<file path="src/rtl/ml_accel_pkg.sv">
// Shared definitions for the systolic-array tile controller.
// Holds the register word indices, CTRL/STATUS bit positions, the sequencer
// state encoding, the AXI response codes and a byte-lane merge helper.
package ml_accel_pkg;

  // Register word indices (byte address bits [5:2])
  localparam logic [3:0] REG_CTRL    = 4'd0;
  localparam logic [3:0] REG_STATUS  = 4'd1;
  localparam logic [3:0] REG_M       = 4'd2;
  localparam logic [3:0] REG_K       = 4'd3;
  localparam logic [3:0] REG_N       = 4'd4;
  localparam logic [3:0] REG_TILES   = 4'd5;
  localparam logic [3:0] REG_VERSION = 4'd6;

  // CTRL bits
  localparam int CTRL_START  = 0;
  localparam int CTRL_ABORT  = 1;
  localparam int CTRL_IRQ_EN = 2;

  // STATUS bits
  localparam int ST_BUSY    = 0;
  localparam int ST_DONE    = 1;
  localparam int ST_ERR     = 2;
  localparam int ST_ABORTED = 3;

  localparam logic [1:0] RESP_OKAY   = 2'b00;
  localparam logic [1:0] RESP_SLVERR = 2'b10;

  typedef enum logic [2:0] {
    S_IDLE,
    S_LOAD,
    S_COMPUTE,
    S_DRAIN,
    S_NEXT,
    S_DONE
  } seq_state_e;

  function automatic logic is_valid_idx(input logic [3:0] idx);
    return idx <= REG_VERSION;
  endfunction

  // Byte lanes with a clear strobe keep their old contents.
  function automatic logic [31:0] apply_wstrb(input logic [31:0] old_val,
                                              input logic [31:0] new_val,
                                              input logic [3:0]  strb);
    logic [31:0] r;
    for (int b = 0; b < 4; b++)
      r[8*b +: 8] = strb[b] ? new_val[8*b +: 8] : old_val[8*b +: 8];
    return r;
  endfunction

endpackage

</file>
<file path="src/rtl/ml_accel_tile_seq.sv">
// Tile sequencer: walks the output tile grid of an M x K x N matmul and
// drives the per-tile LOAD / COMPUTE / DRAIN phases plus zero-padding masks.
// Ports:
//   clk, rst_n                 clock, async active-low reset
//   start, abort               single-cycle requests from the register file
//   m, k, n                    problem sizes
//   busy                       a run is in progress
//   done_set/err_set/aborted_set  one-cycle status set pulses
//   tiles_done                 completed tile count for the current run
//   array_en, load_weight      array phase controls (registered)
//   tile_row, tile_col         current output tile
//   row_mask, col_mask         valid rows/columns of the current tile
module ml_accel_tile_seq
  import ml_accel_pkg::*;
#(
  parameter int ARRAY_DIM = 16,
  parameter int SIZE_W    = 16,
  parameter int DRAIN_CYC = 2*ARRAY_DIM-1
) (
  input  logic                 clk,
  input  logic                 rst_n,
  input  logic                 start,
  input  logic                 abort,
  input  logic [SIZE_W-1:0]    m,
  input  logic [SIZE_W-1:0]    k,
  input  logic [SIZE_W-1:0]    n,
  output logic                 busy,
  output logic                 done_set,
  output logic                 err_set,
  output logic                 aborted_set,
  output logic [31:0]          tiles_done,
  output logic                 array_en,
  output logic                 load_weight,
  output logic [SIZE_W-1:0]    tile_row,
  output logic [SIZE_W-1:0]    tile_col,
  output logic [ARRAY_DIM-1:0] row_mask,
  output logic [ARRAY_DIM-1:0] col_mask
);

  localparam int LOG2_DIM = $clog2(ARRAY_DIM);
  // Wide enough for ARRAY_DIM, 2^SIZE_W-1 and DRAIN_CYC (<= 127).
  localparam int CNT_W    = (SIZE_W > 8) ? SIZE_W : 8;
  localparam int BASE_W   = SIZE_W + LOG2_DIM + 1;

  localparam logic [CNT_W-1:0]  CNT_ONE    = CNT_W'(1);
  localparam logic [SIZE_W-1:0] S_ONE      = SIZE_W'(1);
  localparam logic [CNT_W-1:0]  LOAD_LAST  = CNT_W'(ARRAY_DIM-1);
  localparam logic [CNT_W-1:0]  DRAIN_LAST = CNT_W'(DRAIN_CYC-1);
  localparam logic [SIZE_W:0]   ROUND_ADD  = (SIZE_W+1)'(ARRAY_DIM-1);

  seq_state_e        state;
  logic [CNT_W-1:0]  phase_cnt;
  logic [SIZE_W-1:0] tiles_m, tiles_n;
  logic [CNT_W-1:0]  compute_last;
  logic [SIZE_W:0]   m_round, n_round;
  logic              sizes_zero, last_col, last_tile, go;

  assign busy         = (state != S_IDLE);
  assign sizes_zero   = (m == '0) || (k == '0) || (n == '0);
  assign go           = start && !abort && (state == S_IDLE);
  assign err_set      = go && sizes_zero;
  assign done_set     = (state == S_DONE) && !abort;
  assign aborted_set  = abort && busy;
  assign compute_last = CNT_W'(k) - CNT_ONE;
  // Ceiling division by a power of two; one extra bit absorbs the carry.
  assign m_round      = {1'b0, m} + ROUND_ADD;
  assign n_round      = {1'b0, n} + ROUND_ADD;
  assign last_col     = (tile_col == tiles_n - S_ONE);
  assign last_tile    = last_col && (tile_row == tiles_m - S_ONE);

  // NOTE: sequential state uses <= so every flop samples pre-edge values,
  // independent of statement order inside the block.
  always_ff @(posedge clk or negedge rst_n) begin
    if (!rst_n) begin
      state       <= S_IDLE;
      phase_cnt   <= '0;
      tiles_m     <= '0;
      tiles_n     <= '0;
      tile_row    <= '0;
      tile_col    <= '0;
      tiles_done  <= '0;
      array_en    <= 1'b0;
      load_weight <= 1'b0;
    end else if (aborted_set) begin
      state       <= S_IDLE;
      phase_cnt   <= '0;
      array_en    <= 1'b0;
      load_weight <= 1'b0;
    end else begin
      case (state)
        S_IDLE: begin
          if (go && !sizes_zero) begin
            tiles_m     <= SIZE_W'(m_round >> LOG2_DIM);
            tiles_n     <= SIZE_W'(n_round >> LOG2_DIM);
            tile_row    <= '0;
            tile_col    <= '0;
            tiles_done  <= '0;
            phase_cnt   <= '0;
            array_en    <= 1'b1;
            load_weight <= 1'b1;
            state       <= S_LOAD;
          end
        end
        S_LOAD: begin
          if (phase_cnt == LOAD_LAST) begin
            phase_cnt   <= '0;
            load_weight <= 1'b0;
            state       <= S_COMPUTE;
          end else begin
            phase_cnt <= phase_cnt + CNT_ONE;
          end
        end
        S_COMPUTE: begin
          if (phase_cnt == compute_last) begin
            phase_cnt <= '0;
            state     <= S_DRAIN;
          end else begin
            phase_cnt <= phase_cnt + CNT_ONE;
          end
        end
        S_DRAIN: begin
          if (phase_cnt == DRAIN_LAST) begin
            phase_cnt <= '0;
            array_en  <= 1'b0;
            state     <= S_NEXT;
          end else begin
            phase_cnt <= phase_cnt + CNT_ONE;
          end
        end
        S_NEXT: begin
          tiles_done <= tiles_done + 32'd1;
          if (last_col) begin
            tile_col <= '0;
            tile_row <= tile_row + S_ONE;
          end else begin
            tile_col <= tile_col + S_ONE;
          end
          if (last_tile) begin
            state <= S_DONE;
          end else begin
            array_en    <= 1'b1;
            load_weight <= 1'b1;
            state       <= S_LOAD;
          end
        end
        S_DONE:  state <= S_IDLE;
        default: state <= S_IDLE;
      endcase
    end
  end

  // Padding masks: element i of the tile is real data iff its global index
  // is below the matrix dimension.
  logic [BASE_W-1:0] row_base, col_base;
  assign row_base = BASE_W'({tile_row, {LOG2_DIM{1'b0}}});
  assign col_base = BASE_W'({tile_col, {LOG2_DIM{1'b0}}});

  // NOTE: outputs get a default before the loop so no path leaves them
  // unassigned, which would otherwise infer a latch.
  always_comb begin
    row_mask = '0;
    col_mask = '0;
    for (int i = 0; i < ARRAY_DIM; i++) begin
      row_mask[i] = (row_base + BASE_W'(i)) < BASE_W'(m);
      col_mask[i] = (col_base + BASE_W'(i)) < BASE_W'(n);
    end
  end

endmodule

</file>
<file path="src/rtl/ml_accel_tile_ctrl_axil.sv">
// AXI4-Lite control block for the systolic-array accelerator: config/status
// register file, W1C interrupt status and the tile sequencer instance.
// Ports:
//   s_axi_aclk, s_axi_aresetn   clock, async active-low reset
//   s_axi_aw*/w*/b*             AXI4-Lite write address/data/response
//   s_axi_ar*/r*                AXI4-Lite read address/data
//   array_en, load_weight       array phase controls
//   tile_row, tile_col          current output tile
//   row_mask, col_mask          zero-padding masks for the current tile
//   irq                         level interrupt
module ml_accel_tile_ctrl_axil
  import ml_accel_pkg::*;
#(
  parameter int          C_S_AXI_DATA_WIDTH = 32,
  parameter int          C_S_AXI_ADDR_WIDTH = 6,
  parameter int          ARRAY_DIM          = 16,
  parameter int          SIZE_W             = 16,
  parameter int          DRAIN_CYC          = 2*ARRAY_DIM-1,
  parameter logic [31:0] VERSION            = 32'h0002_0000
) (
  input  logic                            s_axi_aclk,
  input  logic                            s_axi_aresetn,
  input  logic [C_S_AXI_ADDR_WIDTH-1:0]   s_axi_awaddr,
  input  logic                            s_axi_awvalid,
  output logic                            s_axi_awready,
  input  logic [C_S_AXI_DATA_WIDTH-1:0]   s_axi_wdata,
  input  logic [C_S_AXI_DATA_WIDTH/8-1:0] s_axi_wstrb,
  input  logic                            s_axi_wvalid,
  output logic                            s_axi_wready,
  output logic [1:0]                      s_axi_bresp,
  output logic                            s_axi_bvalid,
  input  logic                            s_axi_bready,
  input  logic [C_S_AXI_ADDR_WIDTH-1:0]   s_axi_araddr,
  input  logic                            s_axi_arvalid,
  output logic                            s_axi_arready,
  output logic [C_S_AXI_DATA_WIDTH-1:0]   s_axi_rdata,
  output logic [1:0]                      s_axi_rresp,
  output logic                            s_axi_rvalid,
  input  logic                            s_axi_rready,
  output logic                            array_en,
  output logic                            load_weight,
  output logic [SIZE_W-1:0]               tile_row,
  output logic [SIZE_W-1:0]               tile_col,
  output logic [ARRAY_DIM-1:0]            row_mask,
  output logic [ARRAY_DIM-1:0]            col_mask,
  output logic                            irq
);

  logic [3:0]        wr_idx, rd_idx;
  logic              wr_en, wr_ctrl, wr_status, start_req, abort_req;
  logic              clr_done, clr_err, clr_aborted;
  logic              irq_en, done_r, err_r, aborted_r;
  logic              irq_en_nxt, done_nxt, err_nxt, aborted_nxt;
  logic [SIZE_W-1:0] m_r, k_r, n_r, m_nxt, k_nxt, n_nxt;
  logic              busy, done_set, err_set, aborted_set;
  logic [31:0]       tiles_done, rd_data;
  logic [1:0]        rd_resp;
  logic              unused_addr_bits;

  assign wr_idx = s_axi_awaddr[5:2];
  assign rd_idx = s_axi_araddr[5:2];
  assign unused_addr_bits = ^{s_axi_awaddr[1:0], s_axi_araddr[1:0]};

  // awready and wready rise together, so the ready cycle is the commit cycle.
  assign wr_en       = s_axi_awready;
  assign wr_ctrl     = wr_en && (wr_idx == REG_CTRL) && s_axi_wstrb[0];
  assign wr_status   = wr_en && (wr_idx == REG_STATUS) && s_axi_wstrb[0];
  assign start_req   = wr_ctrl && s_axi_wdata[CTRL_START];
  assign abort_req   = wr_ctrl && s_axi_wdata[CTRL_ABORT];
  assign clr_done    = wr_status && s_axi_wdata[ST_DONE];
  assign clr_err     = wr_status && s_axi_wdata[ST_ERR];
  assign clr_aborted = wr_status && s_axi_wdata[ST_ABORTED];

  always_comb begin
    irq_en_nxt  = irq_en;
    m_nxt       = m_r;
    k_nxt       = k_r;
    n_nxt       = n_r;
    if (wr_ctrl) irq_en_nxt = s_axi_wdata[CTRL_IRQ_EN];
    // A hardware set in the same cycle as a W1C clear wins.
    done_nxt    = done_set    || (done_r    && !clr_done);
    err_nxt     = err_set     || (err_r     && !clr_err);
    aborted_nxt = aborted_set || (aborted_r && !clr_aborted);
    // Sizes are frozen while a run is in flight.
    if (wr_en && !busy) begin
      case (wr_idx)
        REG_M:   m_nxt = SIZE_W'(apply_wstrb(32'(m_r), s_axi_wdata, s_axi_wstrb));
        REG_K:   k_nxt = SIZE_W'(apply_wstrb(32'(k_r), s_axi_wdata, s_axi_wstrb));
        REG_N:   n_nxt = SIZE_W'(apply_wstrb(32'(n_r), s_axi_wdata, s_axi_wstrb));
        default: ;
      endcase
    end
  end

  always_ff @(posedge s_axi_aclk or negedge s_axi_aresetn) begin
    if (!s_axi_aresetn) begin
      irq_en    <= 1'b0;
      done_r    <= 1'b0;
      err_r     <= 1'b0;
      aborted_r <= 1'b0;
      m_r       <= SIZE_W'(ARRAY_DIM);
      k_r       <= SIZE_W'(ARRAY_DIM);
      n_r       <= SIZE_W'(ARRAY_DIM);
      irq       <= 1'b0;
    end else begin
      irq_en    <= irq_en_nxt;
      done_r    <= done_nxt;
      err_r     <= err_nxt;
      aborted_r <= aborted_nxt;
      m_r       <= m_nxt;
      k_r       <= k_nxt;
      n_r       <= n_nxt;
      irq       <= irq_en_nxt && (done_nxt || err_nxt || aborted_nxt);
    end
  end

  // Write channel: one transaction in flight; no accept while B is pending.
  always_ff @(posedge s_axi_aclk or negedge s_axi_aresetn) begin
    if (!s_axi_aresetn) begin
      s_axi_awready <= 1'b0;
      s_axi_wready  <= 1'b0;
      s_axi_bvalid  <= 1'b0;
      s_axi_bresp   <= RESP_OKAY;
    end else begin
      s_axi_awready <= s_axi_awvalid && s_axi_wvalid && !s_axi_bvalid && !s_axi_awready;
      s_axi_wready  <= s_axi_awvalid && s_axi_wvalid && !s_axi_bvalid && !s_axi_awready;
      if (wr_en) begin
        s_axi_bvalid <= 1'b1;
        s_axi_bresp  <= is_valid_idx(wr_idx) ? RESP_OKAY : RESP_SLVERR;
      end else if (s_axi_bvalid && s_axi_bready) begin
        s_axi_bvalid <= 1'b0;
      end
    end
  end

  always_comb begin
    rd_data = '0;
    rd_resp = RESP_OKAY;
    case (rd_idx)
      REG_CTRL:    rd_data[CTRL_IRQ_EN] = irq_en;
      REG_STATUS:  rd_data[3:0] = {aborted_r, err_r, done_r, busy};
      REG_M:       rd_data[SIZE_W-1:0] = m_r;
      REG_K:       rd_data[SIZE_W-1:0] = k_r;
      REG_N:       rd_data[SIZE_W-1:0] = n_r;
      REG_TILES:   rd_data = tiles_done;
      REG_VERSION: rd_data = VERSION;
      default:     rd_resp = RESP_SLVERR;
    endcase
  end

  // Read channel: data captured in the arready cycle and held until rready.
  always_ff @(posedge s_axi_aclk or negedge s_axi_aresetn) begin
    if (!s_axi_aresetn) begin
      s_axi_arready <= 1'b0;
      s_axi_rvalid  <= 1'b0;
      s_axi_rdata   <= '0;
      s_axi_rresp   <= RESP_OKAY;
    end else begin
      s_axi_arready <= s_axi_arvalid && !s_axi_rvalid && !s_axi_arready;
      if (s_axi_arready) begin
        s_axi_rvalid <= 1'b1;
        s_axi_rdata  <= rd_data;
        s_axi_rresp  <= rd_resp;
      end else if (s_axi_rvalid && s_axi_rready) begin
        s_axi_rvalid <= 1'b0;
      end
    end
  end

  ml_accel_tile_seq #(
    .ARRAY_DIM (ARRAY_DIM),
    .SIZE_W    (SIZE_W),
    .DRAIN_CYC (DRAIN_CYC)
  ) u_seq (
    .clk         (s_axi_aclk),
    .rst_n       (s_axi_aresetn),
    .start       (start_req),
    .abort       (abort_req),
    .m           (m_r),
    .k           (k_r),
    .n           (n_r),
    .busy        (busy),
    .done_set    (done_set),
    .err_set     (err_set),
    .aborted_set (aborted_set),
    .tiles_done  (tiles_done),
    .array_en    (array_en),
    .load_weight (load_weight),
    .tile_row    (tile_row),
    .tile_col    (tile_col),
    .row_mask    (row_mask),
    .col_mask    (col_mask)
  );

endmodule

</file>
<file path="config.mk">
export PLATFORM = asap7
export DESIGN_NAME = ml_accel_tile_ctrl_axil
export DESIGN_NICKNAME = d
export VERILOG_FILES = /design/src/rtl/ml_accel_pkg.sv /design/src/rtl/ml_accel_tile_seq.sv /design/src/rtl/ml_accel_tile_ctrl_axil.sv
export SDC_FILE = /design/constraint.sdc
export NUM_CORES = 1
export LEC_CHECK = 0
export ABC_AREA = 1
export CAP_MARGIN = 25
export CORE_UTILIZATION = 58
export CORNER = BC
export DETAILED_ROUTE_END_ITERATION = 8
export DONT_BUFFER_PORTS = 1
export GPL_ROUTABILITY_DRIVEN = 0
export PLACE_DENSITY = 0.83
export SYNTH_ARGS = -nofsm -noshare
export SYNTH_HDL_FRONTEND = slang
export SYNTH_HIERARCHICAL = 1
export SYNTH_MINIMUM_KEEP_SIZE = 0
export SYNTH_SLANG_ARGS = --single-unit
</file>
<file path="constraint.sdc">
# times in ps, capacitances in fF
create_clock -name s_axi_aclk -period 380 [get_ports s_axi_aclk]
set_clock_uncertainty 15 [all_clocks]
set_input_delay 0 -clock s_axi_aclk [delete_from_list [all_inputs] [get_ports s_axi_aclk]]
set_output_delay 0 -clock s_axi_aclk [all_outputs]
set_load 5 [all_outputs]
</file>
# ---- Word level (Yosys, flattened, before mapping)
# Index checks and enable logic that the tools add are counted.
dict set report op_classes {
  eq_ne 27
  muxes 39
  n_reduce_logical 72
  add_sub_neg 39
  n_bitwise 1
  order_cmp 33
}
# op count
set op_table {}
lappend op_table {{21-bit by 16-bit less-than comparator with 1-bit output} 30}
lappend op_table {{20-bit by 4-bit adder with 21-bit output, second input constant} 16}
lappend op_table {{20-bit by 3-bit adder with 21-bit output, second input constant} 8}
lappend op_table {{16-bit 2-to-1 mux} 7}
lappend op_table {{16-bit case mux with 2 select lines} 3}
lappend op_table {{20-bit by 2-bit adder with 21-bit output, second input constant} 4}
lappend op_table {{16-bit case mux with 4 select lines} 1}
lappend op_table {{32-bit case mux with 2 select lines} 1}
lappend op_table {{16-bit by 1-bit adder with 16-bit output, second input constant} 3}
lappend op_table {{16-bit == test} 3}
lappend op_table {{16-bit logical NOT} 3}
lappend op_table {{12-bit case mux with 4 select lines} 1}
lappend op_table {{20-bit by 1-bit adder with 21-bit output, second input constant} 2}
lappend op_table {{20-bit by 16-bit less-than comparator with 1-bit output} 2}
lappend op_table {{16-bit by 4-bit adder with 17-bit output, second input constant} 2}
lappend op_table {{32-bit by 1-bit adder with 32-bit output, second input constant} 1}
lappend op_table {{32-bit 2-to-1 mux} 1}
lappend op_table {{1-bit logical AND} 28}
lappend op_table {{13-bit by 1-bit subtractor with 14-bit output, second input constant} 2}
lappend op_table {{3-bit AND reduction} 8}
lappend op_table {{3-bit 2-to-1 mux} 6}
lappend op_table {{16-bit by 4-bit == test with 1-bit output, second input constant} 1}
lappend op_table {{16-bit by 5-bit == test with 1-bit output, second input constant} 1}
lappend op_table {{4-bit by 2-bit == test with 1-bit output, second input constant} 4}
lappend op_table {{other kinds (30)} 73}
dict set report word_totals {
  out_inout_bits 108
  input_bits 55
  word_cells 238
  ff_bits 204
}

# ---- Logic depth before layout (Yosys ltp)
# Gate-level depths: netlist of the first run.
dict set report logic_depth {
  ltp_word 12
  mapped_depth 17
  mapped_depth_nobuf 17
}

# ---- By module
# Netlist of the first run, hierarchy kept.
# module area_per_inst_um2 cells_each instances seq_area_each_um2
set modules_own_cells {}
lappend modules_own_cells {ml_accel_tile_seq 152.638 1290 1 42.078}
lappend modules_own_cells {ml_accel_tile_ctrl_axil 68.249 486 1 34.496}

# ---- Worst setup path after synthesis of the first run
# OpenSTA, ideal clock, no wires.
dict set report synth_path {
  path_type {register to register}
  startpoint {register k_r[0]}
  endpoint {register u_seq.tile_row[4]}
  path_buffers 1
  path_stages_with_launch 16
  t_required_ps 349.5
  setup_ps 15.5
  setup_slack_ps 57.5
  t_arrival_ps 292.0
  synth_period_minus_slack_ps 322.5
  cell_sequence {DFFASRHQNx1 -> INVx1 -> NOR2x2 -> NAND2x2 -> NOR2x2 -> NAND2x2 -> NOR2x2 -> NAND2x2 -> NOR2x2 -> NAND2x2 -> NAND2x2 -> OAI21x1 -> INVx4 -> BUFx6f -> OR4x1 -> OAI21x1}
}
dict set report synth_between {
  elab_chain_len 7
}
# element line_no
set synth_lines {}
lappend synth_lines {{start: declaration} ml_accel_tile_ctrl_axil.sv:54} ;# logic [SIZE_W-1:0] m_r, k_r, n_r, m_nxt, k_nxt, n_nxt;
lappend synth_lines {{start signal: assignment} ml_accel_tile_ctrl_axil.sv:102} ;# k_r <= SIZE_W'(ARRAY_DIM);
lappend synth_lines {{start signal: assignment} ml_accel_tile_ctrl_axil.sv:111} ;# k_r <= k_nxt;
lappend synth_lines {{16-bit logical NOT} ml_accel_tile_seq.sv:59} ;# assign sizes_zero = (m == '0) || (k == '0) || (n == '0);
lappend synth_lines {{1-bit logical OR (2 in a row)} ml_accel_tile_seq.sv:59}
lappend synth_lines {{1-bit logical NOT} ml_accel_tile_seq.sv:92} ;# if (go && !sizes_zero) begin
lappend synth_lines {{1-bit logical AND} ml_accel_tile_seq.sv:92}
lappend synth_lines {{2-bit inequality test (no line)} --}
lappend synth_lines {{4-bit AND reduction (no line)} --}
lappend synth_lines {{end signal: assignment} ml_accel_tile_seq.sv:134} ;# tile_row <= tile_row + S_ONE;
lappend synth_lines {{end: declaration} ml_accel_tile_seq.sv:34} ;# output logic [SIZE_W-1:0] tile_row,
# No other way between the ends.
# A chain may end at the register's enable or synchronous reset.

# ---- Worst setup path in the final report of the first run
dict set report layout_path {
  startpoint {register n_r[10]}
  endpoint {output col_mask[6]}
}
dict set report layout_between {
  elab_chain_len 1
}
# element line_no
set layout_lines {}
lappend layout_lines {{start: declaration} ml_accel_tile_ctrl_axil.sv:54}
lappend layout_lines {{start signal: assignment} ml_accel_tile_ctrl_axil.sv:103} ;# n_r <= SIZE_W'(ARRAY_DIM);
lappend layout_lines {{start signal: assignment} ml_accel_tile_ctrl_axil.sv:112} ;# n_r <= n_nxt;
lappend layout_lines {{21-bit by 16-bit less-than comparator with 1-bit output} ml_accel_tile_seq.sv:165} ;# col_mask[i] = (col_base + BASE_W'(i)) < BASE_W'(n);
lappend layout_lines {{end: declaration} ml_accel_tile_ctrl_axil.sv:45} ;# output logic [ARRAY_DIM-1:0] col_mask,
# No other way between the ends.

==> results.py, run 1 <==
metrics = {
    "run_status": {
        "outcome": "completed",
    },
    "clock_network": {
        "cts_num_sinks": 202,
        "cts_tree": "built",
        "clockRootBuffer": "BUFx4",
        "cts_buffers": 24,
        "clkTransAtPathRegs_ps": 13,
        "cts_buffer_depth": 3,
        "h-tree-depth": 1,
        "clk_latency_ps": 74,
    },
    "floorplan": {
        "fp.dieW_um": 21.5,
        "die_h_um": 21.5,
        "ios": 163,
        "coreArea_um2": 373,
        "rows": 71,
        "start_util_pct": 59.3,
        "die-area_um2": 463,
    },
    "setup_path": {
        "worst-setup-path-type": "reg2out",
        "end_kind": "output pin",
        "cp-start-kind": "flop",
        "arrival_ps": 356,
        "required_ps": 365,
        "crit_fanout": 6,
    },
    "finish": {
        "drive_above_1_share_pct": 29.1,
        "multi_input_area_um2": 123,
        "instances_no_fill": 2420,
        "n_fill_cell": 1724,
        "final_util_pct": 69.9,
        "layout_commonest_cell": "INVx1",
        "layout.area.seq_um2": 76.6,
        "diodes": 0,
        "area_growth_pct": 17.9,
        "mostFrequentLayoutCells": "INVx1 (327), BUFx2 (294), NOR2x1 (228)",
        "final_nets": 2317,
    },
    "sta": {
        "fmax_mhz": 2700,
        "hold-worst-slack_ps": 3.52,
        "worst_pin_slew_ps": 196,
        "fin_setup_tns_ps": 0,
        "hold_viol": 0,
        "max_slew_margin_pct": 38.8,
        "final_max_slew_viol_count": 0,
        "period_share_pct": 97.5,
        "setup_violations": 0,
        "period_minus_slack_ps": 371,
    },
    "drt": {
        "drtPass1Iterations": 4,
        "ant_nets": 0,
        "wirelength_m2_um": 1690,
        "drt_iter0_drc": 359,
        "viasPerCell": 7.27,
        "wl_um": 5530,
        "wl_m3_um": 2830,
        "wl_m4_um": 781,
        "post-route-drc-count": 0,
        "via_count": 17590,
        "wl_per_cell_um": 2.28,
    },
    "global_route": {
        "grt_start_max_net_pins": 202,
        "overflow": 0,
        "grt_pass1_wl_um": 8400,
        "grt_usage_pct": 14.2,
        "grt_pass1_vias": 15896,
    },
    "placement": {
        "place_inst": 2079,
        "post-dp-hpwl_um": 3740,
        "io_buffers": 0,
    },
    "yosys": {
        "ys_async_sr_fraction_pct": 100,
        "syn_inst": 1776,
        "synth_area_per_cell_um2": 0.124,
        "synth_ff_type": "DFFASRHQNx1",
        "synth_seq_area_share_pct": 34.7,
        "yosys_warnings": 33,
        "yosysUniqueCellTypes": 43,
        "synth.ff_latch_count": 202,
        "synth_area_um2": 221,
    },
    "power": {
        "power_density_mw_per_mm2": 13200,
        "p_leak_uw": 0.148,
        "p_int_uw": 1900,
        "switching_share_pct": 44.9,
        "clockPowerShare_pct": 21.9,
        "power_frac_comb_pct": 52.4,
        "vdd_drop_max_v": 0.00577,
        "p_sw_uw": 1550,
        "p_seq_share_pct": 25.8,
    },
    "run": {
        "cap_violations": 0,
    },
    "worst_hold_path": {
        "hold_class": "in2reg",
    },
}
[synthesized netlist by cell type (21+ instances only)]
master | n | area share (%)
AO22x1 | 22 | 1.3
OA21x2 | 57 | 2.6
XOR2x2 | 82 | 6.0
BUFx2 | 53 | 1.7
NAND2x1 | 179 | 7.1
OAI21x1 | 77 | 4.1
NAND3x1 | 22 | 1.6
AND3x1 | 79 | 3.1
AND2x2 | 60 | 2.4
NOR2x1 | 230 | 9.1
DFFASRHQNx1 | 202 | 35
AO21x1 | 102 | 4.0
INVx1 | 340 | 6.7
AND4x1 | 21 | 0.97
AOI21x1 | 55 | 2.9
[layout make-up]
type,instances,share of cell area [%]
flip-flops and latches,202,29.4
multi-input cells,1154,47.3
well taps,142,1.59
repair buffers,330,9.77
tie cells,204,3.43
clock buffers,42,2.61
inverters,346,5.94
[power groups by stage]
stage / clock (uW) / sequential (uW) / combinational, uW
after floorplan: 0 / 836 / 1560
after detailed placement: 0 / 898 / 1650
after CTS: 749 / 886 / 1760
after global routing: 778 / 894 / 1860
final: 753 / 888 / 1800
after global placement: 0 / 896 / 1640
[worst max-delay path, stage by stage (launching register included)]
cell and delay, ps:
DFFASRHQNx1 47, INVx2 18, XOR2x2 23, NAND2x1 7, AO21x1 14, AO21x1 14
NOR2x1 14, AO21x1 20, NAND2x1 12, NAND2x2 13, AOI21x1 40, INVx2 24
AOI22x1 30
[per-stage QoR]
stage	setup WS, ps	cell area (um2)	total power, uW
CTS	1.01	259	3390
global placement	28.9	231	2530
global route	-0.209	261	3530
detailed placement	23.6	231	2550
finish	9.46	261	3450
floorplan	57.5	230	2400
[path summary, 6_finish.rpt]
path | from | to | slack, ps | cells after the start
max in group asynchronous | s_axi_aresetn | s_axi_rdata[21] | 231 | 11
setup reg to reg | k_r[0] | u_seq/tile_row[14] | 11 | 16
hold reg to reg | u_seq/phase_cnt[3] | u_seq/phase_cnt[3] | 25 | 1
setup / recovery | n_r[10] | col_mask[6] | 9 | 12
hold / removal | s_axi_wdata[5] | n_r[5] | 4 | 9
min in group asynchronous | s_axi_aresetn | u_seq/tile_row[11] | 5 | 9
[routing by layer]
| layer | vias up | track usage [%] | share of wire [%] |
|---|---|---|---|
| M1 | 6410 | - | - |
| M2 | 9510 | 30.7 | 31 |
| M3 | 1464 | 30.9 | 51 |
| M4 | 202 | 3.88 | 14 |
| M5 | 4 | 3.37 | 4.1 |
| M6 | 0 | 0 | 0.072 |
| M7 | - | 0 | 0 |
[cell families after synthesis]
| logic type | share of synthesized area, % |
|---|---|
| flip-flops | 34.7 |
| other | 0.0594 |
| AO/OA/AOI/OAI | 19.9 |
| adder cells (fa/ha/maj) | 0.238 |
| buffers and inverters | 9.66 |
| AND/OR/NAND/NOR | 28.5 |
| XOR/XNOR | 6.97 |
[flip-flops by register name, summed over array words and instances, names as in the netlist, 3 cells and up]
name	count
s_axi_rdata	32
u_seq/tiles_done	32
k_r	16
m_r	16
n_r	16
u_seq/phase_cnt	16
u_seq/tile_col	16
u_seq/tile_row	16
u_seq/tiles_m	13
u_seq/tiles_n	13
u_seq/state	3
[what timing repair did]
item	in CTS	in global routing
hold buffers	286	3
endpoints found under the hold margin	316	19
setup buffers	0	8
endpoints found under the setup margin	9	13
pin swaps	0	4
(Power assumes the default switching activity.)
==> run 2, diff against run 1 <==
--- a/config.mk
+++ b/config.mk
@@ -14,3 +14,3 @@
 export GPL_ROUTABILITY_DRIVEN = 0
-export PLACE_DENSITY = 0.83
+export PLACE_DENSITY = 0.78
 export SYNTH_ARGS = -nofsm -noshare
--- a/constraint.sdc
+++ b/constraint.sdc
@@ -5,2 +5,2 @@
 set_output_delay 0 -clock s_axi_aclk [all_outputs]
-set_load 5 [all_outputs]
+set_load 0.5 [all_outputs]
==> run 2 against run 1 <==
Register-to-register slack barely moved. Hold slack improved by 0.59 ps. Clock power fell by 8.8%. Clock-buffer cell count fell by 5. Critical path depth rose by 2. Combinational power fell by 13%. First-iteration DRC count rose by 12%. Sequential share of layout area rose by 0.27 points. Power fell by 8.8%. Largest power group unchanged.
==> results.py, run 2 (synthesis results as in run 1) <==
metrics = {
    "clock_network": {
        "clkTransAtPathRegs_ps": 12,
        "cts_num_sinks": 202,
        "h-tree-depth": 1,
        "cts_buffer_depth": 3,
        "clockRootBuffer": "BUFx4",
        "clk_latency_ps": 73,
        "cts_setup_buffers": 0,
        "cts_buffers": 25,
        "cts_tree": "built",
    },
    "power": {
        "p_leak_uw": 0.146,
        "vdd_drop_max_v": 0.00544,
        "finalPower_uw": 3140,
        "power_density_mw_per_mm2": 12200,
    },
    "drt": {
        "post-route-drc-count": 0,
        "top_layer_used": "M7",
        "viasPerCell": 7.24,
        "via_count": 17392,
        "wl_um": 5500,
        "drt_iter0_drc": 403,
        "drtPass1Iterations": 6,
        "wl_per_cell_um": 2.29,
        "wirelength_m2_um": 1720,
        "wl_m3_um": 2840,
        "wl_m4_um": 728,
        "ant_nets": 0,
    },
    "setup_path": {
        "cp_slowest_cell": "DFFASRHQNx1",
        "required_ps": 421,
        "critPathLaunch": "s_axi_wready",
        "cp.buffers_inverters": 3,
        "rr_endpoint": "u_seq/tiles_done[12]",
        "rr_worst_depth": 14,
        "cp_common_cell": "NOR2x1",
        "cp-start-kind": "flop",
        "worst-setup-path-type": "reg2reg",
        "cp_cell_sequence": "NOR2x1 -> NAND3x1 -> NOR2x1 -> NOR2x1 -> AND2x2 -> INVx1 -> OAI21x1 -> BUFx6f -> NAND2x2 -> INVx2 -> NAND2x2 -> OAI21x1 -> NAND2x1 -> NOR2x1",
        "r2r_slack_ps": 10,
        "cp_slowest_stage_delay_ps": 63,
        "end_kind": "flop",
        "crit_fanout": 22,
        "r2r-start": "s_axi_wready",
        "arrival_ps": 411,
        "path_delay_family": "simple AND/OR/NAND/NOR gates",
    },
    "finish": {
        "diodes": 0,
        "mostFrequentLayoutCells": "INVx1 (339), BUFx2 (295), NOR2x1 (229)",
        "final_nets": 2303,
        "layout_commonest_cell": "INVx1",
        "drive_above_1_share_pct": 27.8,
        "area_growth_pct": 16.9,
        "top_regs": "s_axi_rdata (32), u_seq/tiles_done (32)",
    },
    "floorplan": {
        "fp.dieW_um": 21.5,
        "ios": 163,
        "die_h_um": 21.5,
        "start_util_pct": 59.3,
        "coreArea_um2": 373,
        "rows": 71,
        "die-area_um2": 463,
    },
    "global_route": {
        "grt_pass1_vias": 16039,
        "overflow": 0,
        "grt_usage_pct": 14.3,
        "grt_start_max_net_pins": 202,
        "grt_pass1_wl_um": 8440,
    },
    "sta": {
        "rsz0062_at_grt": "false",
        "worst_pin_slew_ps": 201,
        "hold_viol": 0,
        "fin_setup_tns_ps": 0,
        "period_minus_slack_ps": 370,
        "period_share_pct": 97.4,
        "final_max_slew_viol_count": 0,
        "max_slew_margin_pct": 37.2,
        "setup_violations": 0,
        "fmax_mhz": 2700,
    },
    "worst_hold_path": {
        "hold_class": "in2async",
    },
    "placement": {
        "io_buffers": 0,
        "post-dp-hpwl_um": 3770,
    },
    "run_status": {
        "outcome": "completed",
    },
    "run": {
        "cap_violations": 0,
    },
}
-- run 2: cell count changes in the layout (fill, tap and decap cells not counted) --
cell	change
BUFx3	-19
BUFx24	-1
NAND2x1	+3
NAND2x2	-3
NOR2x2	-1
INVx1	+12
BUFx2	+1
BUFx6f	+1
INVx2	-11
CKINVDCx5p33	+1
BUFx8	-2
NOR2x1	+1
INVx3	-1
-- run 2: final cells by class --
cell class	count	area, um2
inverter	346	15.3
clock buffer	37	5.86
fill	1844	114
tie	204	8.92
multi-input combinational	1154	123
timing repair buffer	315	24.1
clock inverter	1	0.321
tap	142	4.14
sequential	202	76.6
-- run 2: tightest hold or removal path, cell delays in order --
cell and delay, ps:
BUFx2 10, BUFx2 11, BUFx2 11, BUFx2 11, BUFx2 11, BUFx2 11
BUFx2 12, BUFx8 15, BUFx2 16
-- run 2: layer usage --
layer	global-route usage (%)	up-vias
M1	-	6376
M2	31.1	9433
M3	31.2	1396
M4	3.80	177
M5	3.22	6
M6	0	4
M7	0.147	-
-- run 2: repair_timing --
action | 4_1_cts | 5_1_grt
endpoints found under the setup margin | 0 | 4
hold buffers | 292 | 0
hold endpoints to repair | 326 | 0
-- run 2: worst max-delay path by stage --
stage | end | slack (ps) | depth (start not counted)
after floorplan | u_seq/tile_row[4] | 58 | 15
after detailed placement | u_seq/tiles_done[12] | 29 | 18
final | u_seq/tiles_done[12] | 10 | 14
after global placement | u_seq/tiles_done[12] | 33 | 18
after global routing | u_seq/tiles_done[12] | 2 | 14
after CTS | col_mask[4] | 12 | 12
-- run 2: power by group --
part | total (uW) | internal (uW) | leakage (uW) | switching (uW)
combinational | 1560 | 667 | 0.119 | 895
clock | 687 | 393 | 0.00511 | 294
sequential | 891 | 751 | 0.0221 | 140
total | 3140 | 1810 | 0.146 | 1330
-- run 2: stage by stage --
step           area (um2)  setup WS, ps  std cells  hold WS [ps]  utilization (%)
2_1_floorplan         230          57.5       1977         -40.8                -
3_3_place_gp          230          33.0       2069         -21.7             61.7
3_5_place_dp          230          28.7       2069         -24.0             61.7
4_1_cts               258          11.8       2399       0.00303             69.1
5_1_grt               258          1.56       2401          2.01             69.3
6_report              258          10.0       2401          4.11             69.3
==> run 3, diff against run 2 <==
- PLACE_DENSITY: 0.78 -> 0.79
==> run 3 against run 2 <==
Design area rose by 0.53%. Largest cell class unchanged. Combinational power barely moved. Via count up 0.62%. Largest power group unchanged. Critical path type unchanged. Sequential cell count stayed put. Maximum frequency grew 1.7%. Sequential share of layout area decreased by 0.15 points. Setup slack improved by 6.0 ps. Sequential power barely moved. First-iteration DRC count decreased by 9.2%.
==> results.py, run 3 (synthesis results as in run 1) <==
metrics = {
    "run_status": {
        "outcome": "completed",
    },
    "setup_path": {
        "end_kind": "flop",
        "cp_cell_sequence": "INVx1 -> NOR2x2 -> NAND2x2 -> NOR2x2 -> NAND2x2 -> NOR2x2 -> NAND2x2 -> NOR2x2 -> NAND2x2 -> NAND2x2 -> OAI21x1 -> INVx4 -> NOR3x2 -> INVx2 -> NAND2x1 -> AND3x1",
        "required_ps": 424,
        "cp_slowest_stage_delay_ps": 39,
        "rr_endpoint": "u_seq/tile_col[14]",
        "r2r_slack_ps": 16,
        "r2r-start": "k_r[0]",
        "cp_common_cell": "NAND2x2",
        "cp-start-kind": "flop",
        "arrival_ps": 408,
        "worst-setup-path-type": "reg2reg",
        "critPathLaunch": "k_r[0]",
        "crit_fanout": 26,
        "rr_worst_depth": 16,
        "cp_slowest_cell": "DFFASRHQNx1",
    },
    "sta": {
        "worst_pin_slew_ps": 233,
        "hold_viol": 0,
        "rsz0062_at_grt": "false",
        "hold-worst-slack_ps": 4.69,
        "period_minus_slack_ps": 364,
        "setup_slack_ps": 16.1,
        "final_max_slew_viol_count": 0,
        "setup_violations": 0,
        "period_share_pct": 95.8,
        "fin_setup_tns_ps": 0,
        "fmax_mhz": 2750,
        "max_slew_margin_pct": 27.2,
    },
    "finish": {
        "layout_commonest_cell": "INVx1",
        "area_growth_pct": 17.5,
        "n_fill_cell": 1814,
        "final_nets": 2314,
        "mostFrequentLayoutCells": "INVx1 (339), BUFx2 (302), NOR2x1 (229)",
        "multi_input_area_um2": 123,
        "diodes": 0,
        "drive_above_1_share_pct": 28.3,
        "layout.area.seq_um2": 76.6,
        "top_regs": "s_axi_rdata (32), u_seq/tiles_done (32)",
    },
    "drt": {
        "ant_nets": 0,
        "wl_um": 5570,
        "via_count": 17499,
        "post-route-drc-count": 0,
        "drt_iter0_drc": 366,
        "drtPass1Iterations": 4,
        "wl_per_cell_um": 2.30,
        "viasPerCell": 7.24,
    },
    "floorplan": {
        "die_h_um": 21.5,
        "die-area_um2": 463,
        "rows": 71,
        "fp.dieW_um": 21.5,
        "start_util_pct": 59.3,
        "coreArea_um2": 373,
        "ios": 163,
    },
    "worst_hold_path": {
        "min_to": "k_r[5]",
        "min_from": "s_axi_wdata[5]",
        "hold_class": "in2reg",
        "holdPathStages": 9,
    },
    "placement": {
        "post-place-ws_ps": 27.2,
        "io_buffers": 0,
        "post-dp-hpwl_um": 3720,
    },
    "global_route": {
        "overflow": 0,
        "grt_usage_pct": 14.4,
        "grt_pass1_vias": 15739,
        "grt_start_max_net_pins": 203,
        "grt_pass1_wl_um": 8410,
    },
    "clock_network": {
        "cts_buffer_depth": 3,
        "h-tree-depth": 1,
        "clkTransAtPathRegs_ps": 12,
        "clockRootBuffer": "BUFx4",
        "clk_latency_ps": 76,
        "cts_num_sinks": 202,
        "cts_setup_buffers": 0,
        "cts_tree": "built",
        "cts_buffers": 25,
    },
    "power": {
        "power_density_mw_per_mm2": 12400,
        "vdd_drop_max_v": 0.00475,
        "p_leak_uw": 0.147,
    },
    "run": {
        "cap_violations": 0,
    },
}
-- run 3: changes by cell type in the layout (fill, tap and decap cells not counted), sizes merged --
cell     delta
BUF        +13
INV         +4
CKINVDC     -1
-- run 3: area by class of cell --
class,count,area share [%]
multi-input combinational,1154,47.4
sequential,202,29.5
timing repair buffer,326,9.63
inverter,346,5.89
tie,204,3.44
clock buffer,39,2.46
tap,142,1.60
clock inverter,4,0.112
-- run 3: per-stage QoR --
| stage | cells | cell area [um2] | util [%] | total power (uW) |
|---|---|---|---|---|
| 3_3_place_gp | 2073 | 230 | 61.8 | 2320 |
| 6_report | 2417 | 260 | 69.6 | 3210 |
| 4_1_cts | 2412 | 259 | 69.4 | 3170 |
| 3_5_place_dp | 2073 | 230 | 61.8 | 2340 |
| 5_1_grt | 2417 | 260 | 69.6 | 3300 |
| 2_1_floorplan | 1977 | 230 | - | 2190 |
-- run 3: worst max-delay path: cells and delay by family (launching register included) --
kind | cells | cell delay [ps]
buf+inv | 3 | 63
compound gates | 1 | 33
simple gates | 12 | 184
flops | 1 | 39
-- run 3: repair_timing --
action                                  CTS  global route
endpoints found under the setup margin    0             1
endpoints found under the hold margin   314            28
hold buffers                            296             3
-- run 3: how the worst max path moves through the flow --
| stage | end | slack (ps) | cells past startpoint |
|---|---|---|---|
| after floorplan | u_seq/tile_row[4] | 58 | 15 |
| after global placement | u_seq/tiles_done[12] | 32 | 18 |
| after detailed placement | u_seq/tiles_done[12] | 27 | 18 |
| after CTS | col_mask[4] | 11 | 12 |
| after global routing | row_mask[12] | 4 | 13 |
| final | u_seq/tile_col[14] | 16 | 16 |
-- run 3: report_power, final --
| group | internal, uW | leakage, uW | switching, uW |
|---|---|---|---|
| combinational | 670 | 0.120 | 899 |
| clock | 437 | 0.00574 | 311 |
| sequential | 751 | 0.0221 | 140 |
-- run 3: metal layers --
metal,track usage (%),wire length (um),vias up,part of all wire [%]
M7,0,0,-,0
M6,0,2,0,0.036
M5,3.64,231,4,4.1
M4,3.74,765,197,14
M3,31.1,2860,1469,51
M2,31.5,1710,9426,31
M1,-,-,6403,-
